## src/rtl/muldiv_pkg.sv

```systemverilog
// Op encodings, state type and counter width for the mul/div sequencer.
package muldiv_pkg;

    localparam int unsigned XLEN  = 32;
    localparam int unsigned CNT_W = 5;

    localparam logic [1:0] OP_MUL   = 2'd0;
    localparam logic [1:0] OP_MULHU = 2'd1;
    localparam logic [1:0] OP_DIVU  = 2'd2;
    localparam logic [1:0] OP_REMU  = 2'd3;

    typedef enum logic [2:0] {
        S_IDLE     = 3'd0,
        S_MUL_STEP = 3'd1,
        S_DIV_CMP  = 3'd2,
        S_DIV_SUB  = 3'd3,
        S_DONE     = 3'd4
    } state_e;

endpackage

```

## src/rtl/rv_constants.sv

```systemverilog
// ALU function codes shared across the rvsimple core datapath.
package rv_constants;

    localparam int unsigned ALU_FUNCTION_WIDTH = 5;

    localparam logic [ALU_FUNCTION_WIDTH-1:0] ALU_ZERO = 5'b00000;
    localparam logic [ALU_FUNCTION_WIDTH-1:0] ALU_ADD  = 5'b00001;
    localparam logic [ALU_FUNCTION_WIDTH-1:0] ALU_SUB  = 5'b00010;
    localparam logic [ALU_FUNCTION_WIDTH-1:0] ALU_SLL  = 5'b00011;
    localparam logic [ALU_FUNCTION_WIDTH-1:0] ALU_SRL  = 5'b00100;
    localparam logic [ALU_FUNCTION_WIDTH-1:0] ALU_SRA  = 5'b00101;
    localparam logic [ALU_FUNCTION_WIDTH-1:0] ALU_SEQ  = 5'b00110;
    localparam logic [ALU_FUNCTION_WIDTH-1:0] ALU_SLT  = 5'b00111;
    localparam logic [ALU_FUNCTION_WIDTH-1:0] ALU_SLTU = 5'b01000;
    localparam logic [ALU_FUNCTION_WIDTH-1:0] ALU_XOR  = 5'b01001;
    localparam logic [ALU_FUNCTION_WIDTH-1:0] ALU_OR   = 5'b01010;
    localparam logic [ALU_FUNCTION_WIDTH-1:0] ALU_AND  = 5'b01011;

endpackage

```

## src/rtl/alu.sv

```systemverilog
// Combinational 32-bit ALU using the rv_constants function codes.
module alu
    import rv_constants::*;
(
    input  logic [ALU_FUNCTION_WIDTH-1:0] alu_function,
    input  logic [31:0]                   operand_a,
    input  logic [31:0]                   operand_b,
    output logic [31:0]                   result
);

    always_comb begin
        result = 32'd0;
        unique case (alu_function)
            ALU_ADD:  result = operand_a + operand_b;
            ALU_SUB:  result = operand_a - operand_b;
            ALU_SLL:  result = operand_a << operand_b[4:0];
            ALU_SRL:  result = operand_a >> operand_b[4:0];
            ALU_SRA:  result = $signed(operand_a) >>> operand_b[4:0];
            ALU_SEQ:  result = {31'd0, operand_a == operand_b};
            ALU_SLT:  result = {31'd0, $signed(operand_a) < $signed(operand_b)};
            ALU_SLTU: result = {31'd0, operand_a < operand_b};
            ALU_XOR:  result = operand_a ^ operand_b;
            ALU_OR:   result = operand_a | operand_b;
            ALU_AND:  result = operand_a & operand_b;
            default:  result = 32'd0;
        endcase
    end

endmodule

```

## src/rtl/muldiv_sequencer.sv

```systemverilog
// Iterative unsigned MUL/MULHU/DIVU/REMU sequencer sharing one ALU for all arithmetic.
module muldiv_sequencer
    import rv_constants::*;
    import muldiv_pkg::*;
(
    input  logic        clock,
    input  logic        reset,
    input  logic        req_valid,
    output logic        req_ready,
    input  logic [1:0]  req_op,
    input  logic [31:0] req_a,
    input  logic [31:0] req_b,
    output logic        resp_valid,
    input  logic        resp_ready,
    output logic [31:0] resp_data,
    output logic        busy
);

    state_e                  state_q, state_d;
    logic [1:0]              op_q, op_d;
    logic [XLEN-1:0]         acc_q, acc_d;    // hi (mul) / rem (div)
    logic [XLEN-1:0]         lo_q, lo_d;      // lo (mul) / quo (div)
    logic [XLEN-1:0]         opb_q, opb_d;    // mcand (mul) / div (div)
    logic [CNT_W-1:0]        count_q, count_d;
    logic [XLEN-1:0]         resp_q, resp_d;

    logic [ALU_FUNCTION_WIDTH-1:0] alu_fn;
    logic [XLEN-1:0]         alu_a, alu_b, alu_result;
    logic [XLEN-1:0]         rem_sh;
    logic                    carry;
    logic                    div_step;

    alu u_alu (
        .alu_function (alu_fn),
        .operand_a    (alu_a),
        .operand_b    (alu_b),
        .result       (alu_result)
    );

    always_ff @(posedge clock or negedge reset) begin
        if (!reset) begin
            state_q <= S_IDLE;
            op_q    <= 2'd0;
            acc_q   <= '0;
            lo_q    <= '0;
            opb_q   <= '0;
            count_q <= '0;
            resp_q  <= '0;
        end else begin
            state_q <= state_d;
            op_q    <= op_d;
            acc_q   <= acc_d;
            lo_q    <= lo_d;
            opb_q   <= opb_d;
            count_q <= count_d;
            resp_q  <= resp_d;
        end
    end

    always_comb begin
        state_d  = state_q;
        op_d     = op_q;
        acc_d    = acc_q;
        lo_d     = lo_q;
        opb_d    = opb_q;
        count_d  = count_q;
        resp_d   = resp_q;
        alu_fn   = ALU_ADD;
        alu_a    = acc_q;
        alu_b    = opb_q;
        rem_sh   = {acc_q[XLEN-2:0], lo_q[XLEN-1]};
        carry    = 1'b0;
        div_step = 1'b0;

        unique case (state_q)
            S_IDLE: begin
                if (req_valid) begin
                    op_d    = req_op;
                    count_d = CNT_W'(31);
                    acc_d   = '0;
                    if (req_op == OP_MUL || req_op == OP_MULHU) begin
                        lo_d    = req_b;
                        opb_d   = req_a;
                        state_d = S_MUL_STEP;
                    end else if (req_b == '0) begin
                        resp_d  = (req_op == OP_DIVU) ? '1 : req_a;
                        state_d = S_DONE;
                    end else begin
                        lo_d    = req_a;
                        opb_d   = req_b;
                        state_d = S_DIV_CMP;
                    end
                end
            end
            S_MUL_STEP: begin
                alu_fn = ALU_ADD;
                carry  = (alu_result < opb_q);
                if (lo_q[0]) begin
                    {acc_d, lo_d} = {carry, alu_result, lo_q[XLEN-1:1]};
                end else begin
                    {acc_d, lo_d} = {1'b0, acc_q, lo_q[XLEN-1:1]};
                end
                if (count_q == '0) begin
                    resp_d  = (op_q == OP_MULHU) ? acc_d : lo_d;
                    state_d = S_DONE;
                end else begin
                    count_d = count_q - CNT_W'(1);
                end
            end
            S_DIV_CMP: begin
                // A set msb means the shifted remainder already exceeds any divisor.
                alu_fn = ALU_SLTU;
                alu_a  = rem_sh;
                acc_d  = rem_sh;
                if (!acc_q[XLEN-1] && alu_result[0]) begin
                    lo_d     = {lo_q[XLEN-2:0], 1'b0};
                    div_step = 1'b1;
                end else begin
                    state_d = S_DIV_SUB;
                end
            end
            S_DIV_SUB: begin
                alu_fn   = ALU_SUB;
                acc_d    = alu_result;
                lo_d     = {lo_q[XLEN-2:0], 1'b1};
                div_step = 1'b1;
            end
            S_DONE: begin
                if (resp_ready) begin
                    state_d = S_IDLE;
                end
            end
            default: state_d = S_IDLE;
        endcase

        if (div_step) begin
            if (count_q == '0) begin
                resp_d  = (op_q == OP_REMU) ? acc_d : lo_d;
                state_d = S_DONE;
            end else begin
                count_d = count_q - CNT_W'(1);
                state_d = S_DIV_CMP;
            end
        end
    end

    assign req_ready  = (state_q == S_IDLE);
    assign resp_valid = (state_q == S_DONE);
    assign busy       = (state_q != S_IDLE);
    assign resp_data  = resp_q;

endmodule

```

## config.mk

```make
export PLATFORM = asap7
export DESIGN_NAME = muldiv_sequencer
export DESIGN_NICKNAME = d
export VERILOG_FILES = /design/src/rtl/muldiv_pkg.sv /design/src/rtl/rv_constants.sv /design/src/rtl/alu.sv /design/src/rtl/muldiv_sequencer.sv
export SDC_FILE = /design/constraint.sdc
export NUM_CORES = 1
export LEC_CHECK = 0
export ABC_CLOCK_PERIOD_IN_PS = 3890
export BUFFER_PORTS_ARGS = -buffer_cell BUFx2_ASAP7_75t_R
export CELL_PAD_IN_SITES_DETAIL_PLACEMENT = 0
export CELL_PAD_IN_SITES_GLOBAL_PLACEMENT = 1
export CORE_UTILIZATION = 54
export CORNER = WC
export DETAILED_ROUTE_END_ITERATION = 7
export PLACE_DENSITY_LB_ADDON = 0.1
export REMOVE_ABC_BUFFERS = 1
export SYNTH_ARGS = -nofsm -noshare
export SYNTH_HDL_FRONTEND = slang
export SYNTH_SLANG_ARGS = --single-unit
```

## constraint.sdc

```tcl
# times in ps, capacitances in fF
create_clock -name clock -period 3890 [get_ports clock]
set_input_delay 778 -clock clock [delete_from_list [all_inputs] [get_ports clock]]
set_output_delay 778 -clock clock [all_outputs]
set_load 5 [all_outputs]
```

==> results by group, run 1 <==
Cells and area
  – Final nets: 2618
  – Share of layout cells above drive strength 1: 34.9%
  – Fillers: about 3100
  – Commonest non-fill, non-tap cell in the layout: AO21x1
  – Core Util, Final: 55.5%
  – Area Overhead vs Synth: 1.67%
  – N_diodes: 0
  – FF+latch area: 52.3 sq um
  – Design area: between 300 and 400 sq um
  – Highest-count cells in the layout ignoring fill and taps: AO21x1 (223), INVx1 (179), NOR2x1 (160)
  – Area used by multi-input combinational logic: 225 sq um

Logic synthesis
  – Synth Instances: 2559
  – Synth area leader: DFFASRHQNx1
  – Post-Syn Area: 309 sq um
  – Largest cells by area after synthesis: DFFASRHQNx1 (17%), BUFx2 (6.4%), AO21x1 (6.3%), OA31x2 (4.7%), NOR2x1 (4.5%)
  – Top-area cell type share of the netlist area: 16.9%
  – Synth async-reset ratio: 100%
  – Top_reg_cell synth: DFFASRHQNx1
  – Avg Cell Area, Syn: ~0.12 sq um
  – Synth cell types: 50
  – Number of synthesized register bits: 138
  – Ys Warns: 1
  – Register area share after synthesis: 16.9%

Setup path
  – Origin of the critical flop-to-flop path: state_q[2]
  – Reg-to-reg slack, setup: 2277 ps
  – Critical path fanouts, max: 65
  – Critical Path RT: 3990 ps
  – Critical Path AT: around 1700 ps
  – Crit end category: flip-flop
  – Kind of critical path: reg -> reg
  – Worst path slowest cell: DFFASRHQNx1
  – Reg2reg end: resp_data[11]
  – Critical Path Start: state_q[2]
  – Critical path endpoint: resp_data[11]
  – Worst path max stage delay: 161 ps
  – R2R depth: 18
  – Startpoint Class: flip-flop
  – Worst path cell trace: INVx5, OR3x1, AOI22x1, FAx1, INVx1, OR5x1, OA211x2, OA31x2, AO221x1, AND3x1, NOR3x1, OA211x2, NAND2x1, AO21x1, NOR2x1, BUFx3, NOR2x1, AO21x1

STA
  – Highest Clock Rate: 0.620 GHz
  – Final Worst Setup Slack: 2277 ps
  – Slew @ Worst Pin: between 200 and 300 ps
  – Setup violations, final: 0
  – Final hold vios: 0
  – Tcrit/Tclk final: approximately two fifths
  – Slew HR: approximately a tenth
  – Clk_skew: 12.0 ps
  – Fin crit period: 1613 ps
  – Setup tns final: 0 ps
  – RSZ-0062 raised after global routing: false
  – Final slew viol count: 0

Pwr
  – Pleak: 3360 nW
  – Maximum VDD drop: 572 uV
  – Power per cell area: 1720 nW/um^2

Drt
  – Residual DRC count: 0
  – M2 WL: 3.52 mm
  – Wire length on M4: roughly 1.5 mm
  – Via Count: 27497
  – DR iter-0 viols: 868
  – Top routing layer used: M7
  – Via density: 10.1
  – Drt first pass iters: 4
  – Routed WL: 9.73 mm
  – M3 WL: around 4.5 mm
  – ANT nets after route: 0
  – WL per Instance: 3.56 microns

Placement
  – Placed inst area: roughly 310 sq um
  – IO Port Bufs: roughly 100
  – DP HPWL: around 7.1 mm
  – GPL Wtd Cong: about 0.63
  – Post-Place Setup Slack: 2296 ps

Floorplan
  – # rows: approximately 90
  – Die Y: about 26 microns
  – Die width: 25.9 microns
  – Core region area: around 570 sq um
  – I/O pin total: 105
  – Initial Util: 54.5%
  – Die footprint: 673 sq um

Run status
  – Outcome: complete, no violations

GRT
  – Total track usage: 16.7%
  – Number of global-route vias before repair: 22627
  – First-pass GRT wire length: 13.9 mm
  – Grt ovf: 0
  – Pin count of the biggest net entering global routing: 93

CTS
  – CTS tree: built
  – Clk Latency, worst-skew pair: 118 ps
  – Clock transition at the registers of the reported paths: 19 ps
  – Number of setup buffers added after CTS: 0
  – Root Buffer: BUFx8
  – H-tree depth: 4
  – Cts repair resizes: 0
  – CTS Buf Count: 17
  – # hold bufs at CTS: 0
  – Clock sink count: between 100 and 150
  – Clock Tree Buf Depth: 2

Hold path
  – Hold_sp: count_q[4]
  – Hold Crit Class: reg -> reg

Run
  – Max Cap Violations: 0
stage by stage:
stage          hold slack [ps]  total power [W]  std cells
5_1_grt                    102         0.000553       2734
6_report                   100         0.000540       2734
4_1_cts                   99.5         0.000531       2734
3_5_place_dp              99.6         0.000487       2703
2_1_floorplan             89.1         0.000419       2386
3_3_place_gp              93.5         0.000485       2703
state kept, by name (all words and copies together), names as in the netlist:
name       count
acc_q         32
lo_q          32
op_q           2
count_q        5
state_q        3
alu_b         32
resp_data     32
logic make-up (layout without fill, tap and decap cells):
kind of cell / after synthesis / count (layout) / synth area share (%)
xor+xnor: 68 / 68 / 3.54
fa+ha+maj: 44 / 44 / 1.91
buf+inv: 493 / 355 / 10.3
flops: 138 / 138 / 16.9
compound gates: 909 / 909 / 39.5
other cells: 1 / 138 / 0.0141
simple gates: 906 / 906 / 27.8
critical path, delay by kind of cell (launching register included):
kind	cells	cell delay, ps
simple gates	7	552
compound gates	7	447
buf+inv	3	297
flops	1	161
fa+ha+maj	1	87
area by class of cell:
type / instances / share of cell area (%)
clock buffers: 22 / 1.92
clock inverters: 9 / 0.246
inverters: 183 / 2.61
multi-input cells: 1927 / 71.6
flip-flops and latches: 138 / 16.6
well taps: 176 / 1.63
tie cells: 138 / 1.92
repair buffers: 141 / 3.48
metal layers:
layer / up-vias / global-route usage (%)
M5: 5 / 2.44
M6: 3 / 0
M4: 178 / 6.06
M1: 9369 / -
M3: 2607 / 32.1
M7: - / 0.142
M2: 15335 / 40.8
report_power, final:
| group | total (W) | leakage [nW] | internal [W] | switching (W) |
|---|---|---|---|---|
| Sequential | 0.0000733 | 342 | 0.0000448 | 0.0000281 |
| Combinational | 0.000424 | 2880 | 0.000192 | 0.000228 |
| Clock | 0.0000428 | 143 | 0.0000266 | 0.0000160 |
| Total | 0.000540 | 3360 | 0.000264 | 0.000272 |
how the worst min path moves through the flow:
stage	to	slack [ps]	cells past startpoint
after global placement	count_q[4]	94	1
after global routing	count_q[4]	102	1
after floorplan	count_q[4]	89	1
after detailed placement	count_q[4]	100	1
final	count_q[4]	100	1
after CTS	count_q[4]	99	1
synth_stat cells (40+ instances only):
library cell    n
BUFx2         273
AO21x1        224
INVx1         180
NOR2x1        160
NAND2x1       153
DFFASRHQNx1   138
AND2x2        132
OA21x2        106
AND3x1         81
OR2x2          79
AND4x1         76
OA211x2        75
AO221x1        70
OA31x2         67
OA222x2        66
OR4x1          66
AOI21x1        65
OAI21x1        59
XNOR2x2        57
AND5x1         54
AO31x2         44
MAJx2          42
OR3x1          40
(Power assumes the default switching activity.)
==> run 2, diff against run 1 <==
ABC_CLOCK_PERIOD_IN_PS = 1326   (was 3890)
CORE_UTILIZATION = 46   (was 54)
clock period = 1326 ps   (was 3890 ps; I/O delays follow)
==> run 2 against run 1 <==
  * Non-clock buffer count rose by 10
  * Register-to-register slack got worse by 2200 ps
  * Design area grew 1.0%
  * Clock power grew to 3.0 times the previous value
  * Sequential power grew to 2.9 times the previous value
  * Highest routed layer is now M6
==> results by group, run 2 (synthesis gave the netlist of run 1 again) <==
Setup path
  – Kind of critical path: reg -> reg
  – Reg-to-reg slack, setup: 57 ps (-2220 ps)
  – Critical Path RT: 1409 ps (-2581 ps)
  – R2R depth: 18 (unchanged)
  – Startpoint Class: flip-flop
  – Reg2reg end: resp_data[31]
  – Critical path fanouts, max: 76 (+17%)
  – Critical Path Start: state_q[2]
  – Origin of the critical flop-to-flop path: state_q[2]
  – Critical Path AT: 1353 ps (-360 ps)
  – Crit end category: flip-flop

GRT
  – Total track usage: 15.2% (-1.5 points)
  – First-pass GRT wire length: 14.7 mm (+5.7%)
  – Number of global-route vias before repair: 23182 (+2.5%)
  – Grt ovf: 0 (unchanged)
  – Pin count of the biggest net entering global routing: 99 (+6.5%)

Floorplan
  – I/O pin total: 105 (unchanged)
  – Die width: 27.9 microns (+7.7%)
  – Die Y: 27.9 microns (+7.7%)
  – Core region area: 663 sq um (+17%)
  – Die footprint: 780 sq um (+16%)
  – # rows: 95 (+8.0%)
  – Initial Util: 46.6% (-7.9 points)

Placement
  – Post-Place Setup Slack: 103 ps (-2193 ps)
  – DP HPWL: 7.52 mm (+5.6%)
  – IO Port Bufs: 104 (unchanged)
  – GPL Wtd Cong: 0.634 (about the same)

STA
  – Fin crit period: 1269 ps (-344 ps)
  – Final slew viol count: 0 (unchanged)
  – Final hold vios: 0 (unchanged)
  – Clk_skew: 13.8 ps (+1.83 ps)
  – RSZ-0062 raised after global routing: false
  – Hold WS: 94.5 ps (-5.57 ps)
  – Setup tns final: 0 ps (unchanged)
  – Tcrit/Tclk final: 95.7% (+54 points)
  – Slew @ Worst Pin: 283 ps (-5.11 ps)
  – Highest Clock Rate: 0.788 GHz (+27%)
  – Setup violations, final: 0 (unchanged)
  – Slew HR: 11.6% (+1.6 points)
  – Final Worst Setup Slack: 56.7 ps (-2220 ps)

Drt
  – Drt first pass iters: 4 (unchanged)
  – ANT nets after route: 0 (unchanged)
  – WL per Instance: 3.67 microns (+3.1%)
  – Routed WL: 10.3 mm (+5.9%)
  – DR iter-0 viols: 775 (-11%)
  – Via Count: 27319 (-0.65%)
  – Via density: 9.73 (-3.2%)
  – Residual DRC count: 0 (unchanged)

CTS
  – Root Buffer: BUFx8
  – Clock transition at the registers of the reported paths: 21 ps (about the same)
  – CTS tree: built
  – Clk Latency, worst-skew pair: 123 ps (+5 ps)
  – CTS Buf Count: 17 (unchanged)
  – Number of setup buffers added after CTS: 0 (unchanged)
  – Clock Tree Buf Depth: 2 (unchanged)
  – Clock sink count: 138 (unchanged)
  – H-tree depth: 4 (unchanged)
  – Cts repair resizes: 0 (unchanged)
  – # hold bufs at CTS: 0 (unchanged)

Hold path
  – Hold_sp: count_q[4]
  – Hold Path End: count_q[4]
  – Hold Crit Class: reg -> reg
  – Hold path cells: 1 (unchanged)

Cells and area
  – N_diodes: 0 (unchanged)
  – Final nets: 2628 (+0.38%)
  – Commonest non-fill, non-tap cell in the layout: AO21x1
  – Highest-count cells in the layout ignoring fill and taps: AO21x1 (223), INVx1 (179), NOR2x1 (160)
  – Fillers: 3707 (+19%)
  – Area Overhead vs Synth: 2.70%
  – Share of layout cells above drive strength 1: 35.2% (+0.28 points)

Run
  – Max Cap Violations: 0 (unchanged)

Run status
  – Outcome: complete, no violations

Pwr
  – Maximum VDD drop: 2290 uV (+300%)
  – Power per cell area: 5000 nW/um^2 (+190%)
  – Pleak: 3390 nW (+0.79%)
[run 2: worst max-delay path: stages (launching register included)]
cell and delay [ps]:
DFFASRHQNx1 131, INVx5 21, BUFx6f 82, BUFx2 121, OA31x2 73, OR4x1 93, AND4x1 89, AO221x1 71
AND2x2 54, NAND2x1 16, AO221x1 54, OR3x1 69, XNOR2x1 42, OA211x2 59, AND3x2 32, OA211x2 64
NOR3x2 28, AO211x2 47, OA21x2 31
[run 2: per-layer routing]
| layer | up-vias | routed length, microns | global-route usage [%] | share of wire, % |
|---|---|---|---|---|
| M1 | 9390 | - | - | - |
| M2 | 15535 | 3940 | 37.3 | 38 |
| M3 | 2230 | 4860 | 29.6 | 47 |
| M4 | 162 | 1320 | 5.14 | 13 |
| M5 | 2 | 174 | 2.06 | 1.7 |
| M6 | 0 | 4 | 0 | 0.039 |
| M7 | - | 0 | 0 | 0 |
[run 2: worst max-delay path by stage]
stage	endpoint	cells after the start	slack (ps)
floorplan	resp_data[23]	17	-1604
global placement	resp_data[31]	18	111
detailed placement	resp_data[31]	18	103
CTS	resp_data[31]	18	98
global route	resp_data[31]	18	45
finish	resp_data[31]	18	57
[run 2: final cells by class]
type	instances	area (sq um)	area share, %
clock inverters	11	1.25	0.395
inverters	183	8.19	2.58
tie cells	138	6.04	1.90
repair buffers	151	11.8	3.73
multi-input cells	1927	225	70.8
flip-flops and latches	138	52.3	16.5
well taps	238	6.94	2.18
clock buffers	21	6.04	1.90
[run 2: where the power goes]
| part | internal (W) | switching, W | total, W |
|---|---|---|---|
| sequential | 0.000131 | 0.0000805 | 0.000212 |
| clock | 0.0000798 | 0.0000504 | 0.000130 |
| combinational | 0.000567 | 0.000674 | 0.00124 |
[run 2: metrics by stage]
step | instances | total power, W | util, % | instance area (sq um)
6_report | 2807 | 0.00159 | 47.9 | 318
5_1_grt | 2807 | 0.00163 | 47.9 | 318
4_1_cts | 2807 | 0.00156 | 47.9 | 318
3_5_place_dp | 2775 | 0.00143 | 46.8 | 310
3_3_place_gp | 2775 | 0.00143 | 46.8 | 310
2_1_floorplan | 2386 | 0.00122 | - | 291
==> run 3, diff against run 2 <==
CORE_UTILIZATION = 45   (was 46)
SYNTH_HIERARCHICAL = 1   (was default)
SYNTH_MINIMUM_KEEP_SIZE = 0   (was default)
==> run 3 against run 2 <==
  * The run now ends with setup timing unresolved
  * Via count increased by 6.6%
  * Setup slack worse by 90 ps
  * Synthesized area rose by 1.8%
  * Design area grew 6.1%
  * Count of clock-buffer cells in the layout unchanged
  * Register-to-register slack got worse by 90 ps
  * Critical path type unchanged
  * Highest routed layer is now M7
==> results by group, run 3 <==
Run status
  – Outcome: finished with violations
  – Failing checks: setup timing

Hold path
  – Hold_sp: op_q[1]
  – Hold path cells: 1 (unchanged)
  – Hold Path End: op_q[1]
  – Hold Crit Class: reg -> reg

CTS
  – Root Buffer: BUFx8
  – H-tree depth: 4 (unchanged)
  – Clock sink count: 138 (unchanged)
  – CTS tree: built
  – Clock transition at the registers of the reported paths: 19 ps (-2 ps)
  – Clock Tree Buf Depth: 2 (unchanged)
  – Clk Latency, worst-skew pair: 116 ps (-7 ps)
  – # hold bufs at CTS: 0 (unchanged)
  – CTS Buf Count: 17 (unchanged)

Placement
  – DP HPWL: 8.23 mm (+9.4%)
  – Post-Place Setup Slack: -44.0 ps (-147 ps)
  – Placed inst area: 329 sq um (+5.8%)
  – GPL Wtd Cong: 0.681 (+7.4%)
  – IO Port Bufs: 104 (unchanged)

Pwr
  – Pleak: 3930 nW (+16%)
  – Power per cell area: 5390 nW/um^2 (+8.0%)
  – Maximum VDD drop: 1960 uV (-14%)

Logic synthesis
  – Synth cell types: 50 (unchanged)
  – Post-Syn Area: 315 sq um (+1.8%)
  – Register area share after synthesis: 16.6% (-0.30 points)
  – Main combinational cell family by area after synthesis: compound AO/OA/AOI/OAI gates
  – Synth async-reset ratio: 100% (unchanged)
  – Largest cells by area after synthesis: DFFASRHQNx1 (17%), AO21x1 (7.8%), OA21x2 (7.6%), OA211x2 (6.2%), AND2x2 (5.1%)
  – Synth area leader: DFFASRHQNx1
  – Ys Warns: 33 (+32)
  – Most common cell in the synthesized netlist: INVx1
  – Top-area cell type share of the netlist area: 16.6% (-0.30 points)
  – Top_reg_cell synth: DFFASRHQNx1
  – Synth Instances: 2808 (+9.7%)
  – Post-synthesis adder-cell area fraction: 2.61% (+0.70 points)
  – Most frequent cells after synthesis: INVx1 (318), AO21x1 (280), OA21x2 (235), BUFx2 (201), AND2x2 (185)
  – Complex-gate fraction of the synthesized area: 42.3% (+2.8 points)
  – XOR/XNOR Fraction of Synth Area: 5.22% (+1.7 points)
  – Number of synthesized register bits: 138 (unchanged)
  – Post-synthesis simple-gate area fraction: 22.2% (-5.7 points)
  – Avg Cell Area, Syn: 0.112 sq um (-7.2%)

Drt
  – Residual DRC count: 0 (unchanged)
  – Drt first pass iters: 4 (unchanged)
  – Routed WL: 10.6 mm (+2.9%)
  – Via density: 8.96 (-7.9%)
  – ANT nets after route: 0 (unchanged)
  – DR iter-0 viols: 808 (+4.3%)
  – WL per Instance: 3.26 microns (-11%)
  – Via Count: 29122 (+6.6%)

Setup path
  – Critical Path RT: 1404 ps (-5 ps)
  – Crit end category: flip-flop
  – Reg2reg end: resp_data[31]
  – Origin of the critical flop-to-flop path: state_q[0]
  – Worst path buffer plus inverter count: 2 (-1)
  – Worst path slowest cell: DFFASRHQNx1
  – Startpoint Class: flip-flop
  – Critical Path AT: 1437 ps (+85 ps)
  – Kind of critical path: reg -> reg
  – Critical path fanouts, max: 5 (-93%)
  – Reg-to-reg slack, setup: -33 ps (-90 ps)
  – CP delay by family, top: compound AO/OA/AOI/OAI gates
  – R2R depth: 27 (+9)
  – Worst path max stage delay: 87 ps (-45 ps)

Floorplan
  – Core region area: 692 sq um (+4.2%)
  – Die Y: 28.4 microns (+1.9%)
  – Initial Util: 45.5% (-1.1 points)
  – I/O pin total: 105 (unchanged)
  – # rows: 97 (+2.1%)
  – Die width: 28.4 microns (+1.9%)
  – Die footprint: 809 sq um (+3.7%)

Cells and area
  – Fillers: 3952 (+6.6%)
  – Commonest non-fill, non-tap cell in the layout: INVx1
  – Area Overhead vs Synth: 7.02%
  – Final nets: 3066 (+17%)
  – Share of layout cells above drive strength 1: 39.8% (+4.6 points)
  – Highest-count cells in the layout ignoring fill and taps: INVx1 (308), AO21x1 (280), BUFx2 (245)
  – Design area: 337 sq um (+6.1%)
  – N_diodes: 0 (unchanged)

STA
  – Fin crit period: 1359 ps (+90.0 ps)
  – Final slew viol count: 0 (unchanged)
  – Tcrit/Tclk final: 103% (+6.8 points)
  – Clk_skew: 10.6 ps (-3.27 ps)
  – Setup violations, final: 1 (+1)
  – RSZ-0062 raised after global routing: true
  – Highest Clock Rate: 0.736 GHz (-6.6%)
  – Slew HR: 4.02% (-7.6 points)
  – Final hold vios: 0 (unchanged)
  – Slew @ Worst Pin: 307 ps (+24.3 ps)
  – Final Worst Setup Slack: -33.4 ps (-90.0 ps)

GRT
  – Grt ovf: 0 (unchanged)
  – Pin count of the biggest net entering global routing: 83 (-16%)
  – Number of global-route vias before repair: 24741 (+6.7%)
  – First-pass GRT wire length: 15.2 mm (+3.3%)
  – Total track usage: 15.2% (+0.057 points)

Run
  – Max Cap Violations: 0 (unchanged)
-- run 3: cell types whose count changed after synthesis, sizes merged, moves of 55 or more --
cell	change
INV	+140
OR3	+73
OA21	+129
AO21	+55
OA211	+91
OA31	-60
AND2	+55
AND4	-56
-- run 3: area by class of cell --
| class | instances | area, sq um | area share, % |
|---|---|---|---|
| flip-flops and latches | 138 | 52.3 | 15.5 |
| tie cells | 152 | 6.65 | 1.97 |
| clock inverters | 11 | 1.24 | 0.368 |
| multi-input cells | 2086 | 228 | 67.6 |
| inverters | 323 | 14.4 | 4.28 |
| repair inverters | 1 | 0.0729 | 0.0216 |
| repair buffers | 274 | 21.4 | 6.35 |
| well taps | 243 | 7.09 | 2.10 |
| clock buffers | 21 | 5.96 | 1.77 |
-- run 3: worst max-delay path by stage --
stage,slack (ps),to,cells after the start,start
after floorplan,-797,resp_data[31],27,state_q[2]
after global placement,-28,resp_data[31],27,state_q[0]
after detailed placement,-44,resp_data[31],27,state_q[0]
after CTS,-18,resp_data[31],27,state_q[2]
after global routing,-61,resp_data[31],28,state_q[0]
final,-33,resp_data[31],27,state_q[0]
-- run 3: worst reg2reg max path, delay by kind of cell, from the launching register on --
| kind | cells | stage delay [ps] |
|---|---|---|
| flip-flops | 1 | 87 |
| AO/OA/AOI/OAI | 15 | 643 |
| adder cells (fa/ha/maj) | 2 | 116 |
| buffers and inverters | 2 | 53 |
| XOR/XNOR | 2 | 99 |
| AND/OR/NAND/NOR | 6 | 327 |
-- run 3: where the power goes --
part / internal (W) / switching [W] / total, W
clock network: 0.0000785 / 0.0000486 / 0.000127
registers: 0.000124 / 0.0000380 / 0.000162
logic: 0.000717 / 0.000808 / 0.00153
total: 0.000919 / 0.000894 / 0.00182
-- run 3: routing by layer --
metal	global-route usage, %	routed length, microns
M6	0	0
M2	37.2	4020
M5	2.60	244
M4	2.40	1100
M7	0.0972	7
M3	31.6	5230
-- run 3: cell families after synthesis --
family          after synthesis
fa+ha+maj                    61
simple gates                774
flops                       138
xor+xnor                    102
other cells                   2
compound gates             1149
buf+inv                     582
-- run 3: repair_timing --
item / 4_1_cts / 5_1_grt
endpoints found under the setup margin: 2 / 2
gates resized for setup: 14 / 2
setup buffers: 4 / 4
gates cloned: 1 / 0
pin swaps: 8 / 3
-- run 3: per-stage QoR --
| stage | power, W | utilization [%] | hold WS [ps] | instances | TNS, ps |
|---|---|---|---|---|---|
| 3_5_place_dp | 0.00165 | 47.5 | 90.0 | 3208 | -50.3 |
| 6_report | 0.00182 | 48.7 | 90.2 | 3249 | -33.4 |
| 4_1_cts | 0.00179 | 48.7 | 89.9 | 3245 | -17.5 |
| 2_1_floorplan | 0.00139 | - | 84.2 | 2699 | -52763 |
| 5_1_grt | 0.00187 | 48.7 | 92.1 | 3249 | -81.9 |
| 3_3_place_gp | 0.00165 | 47.5 | 88.5 | 3208 | -28.1 |
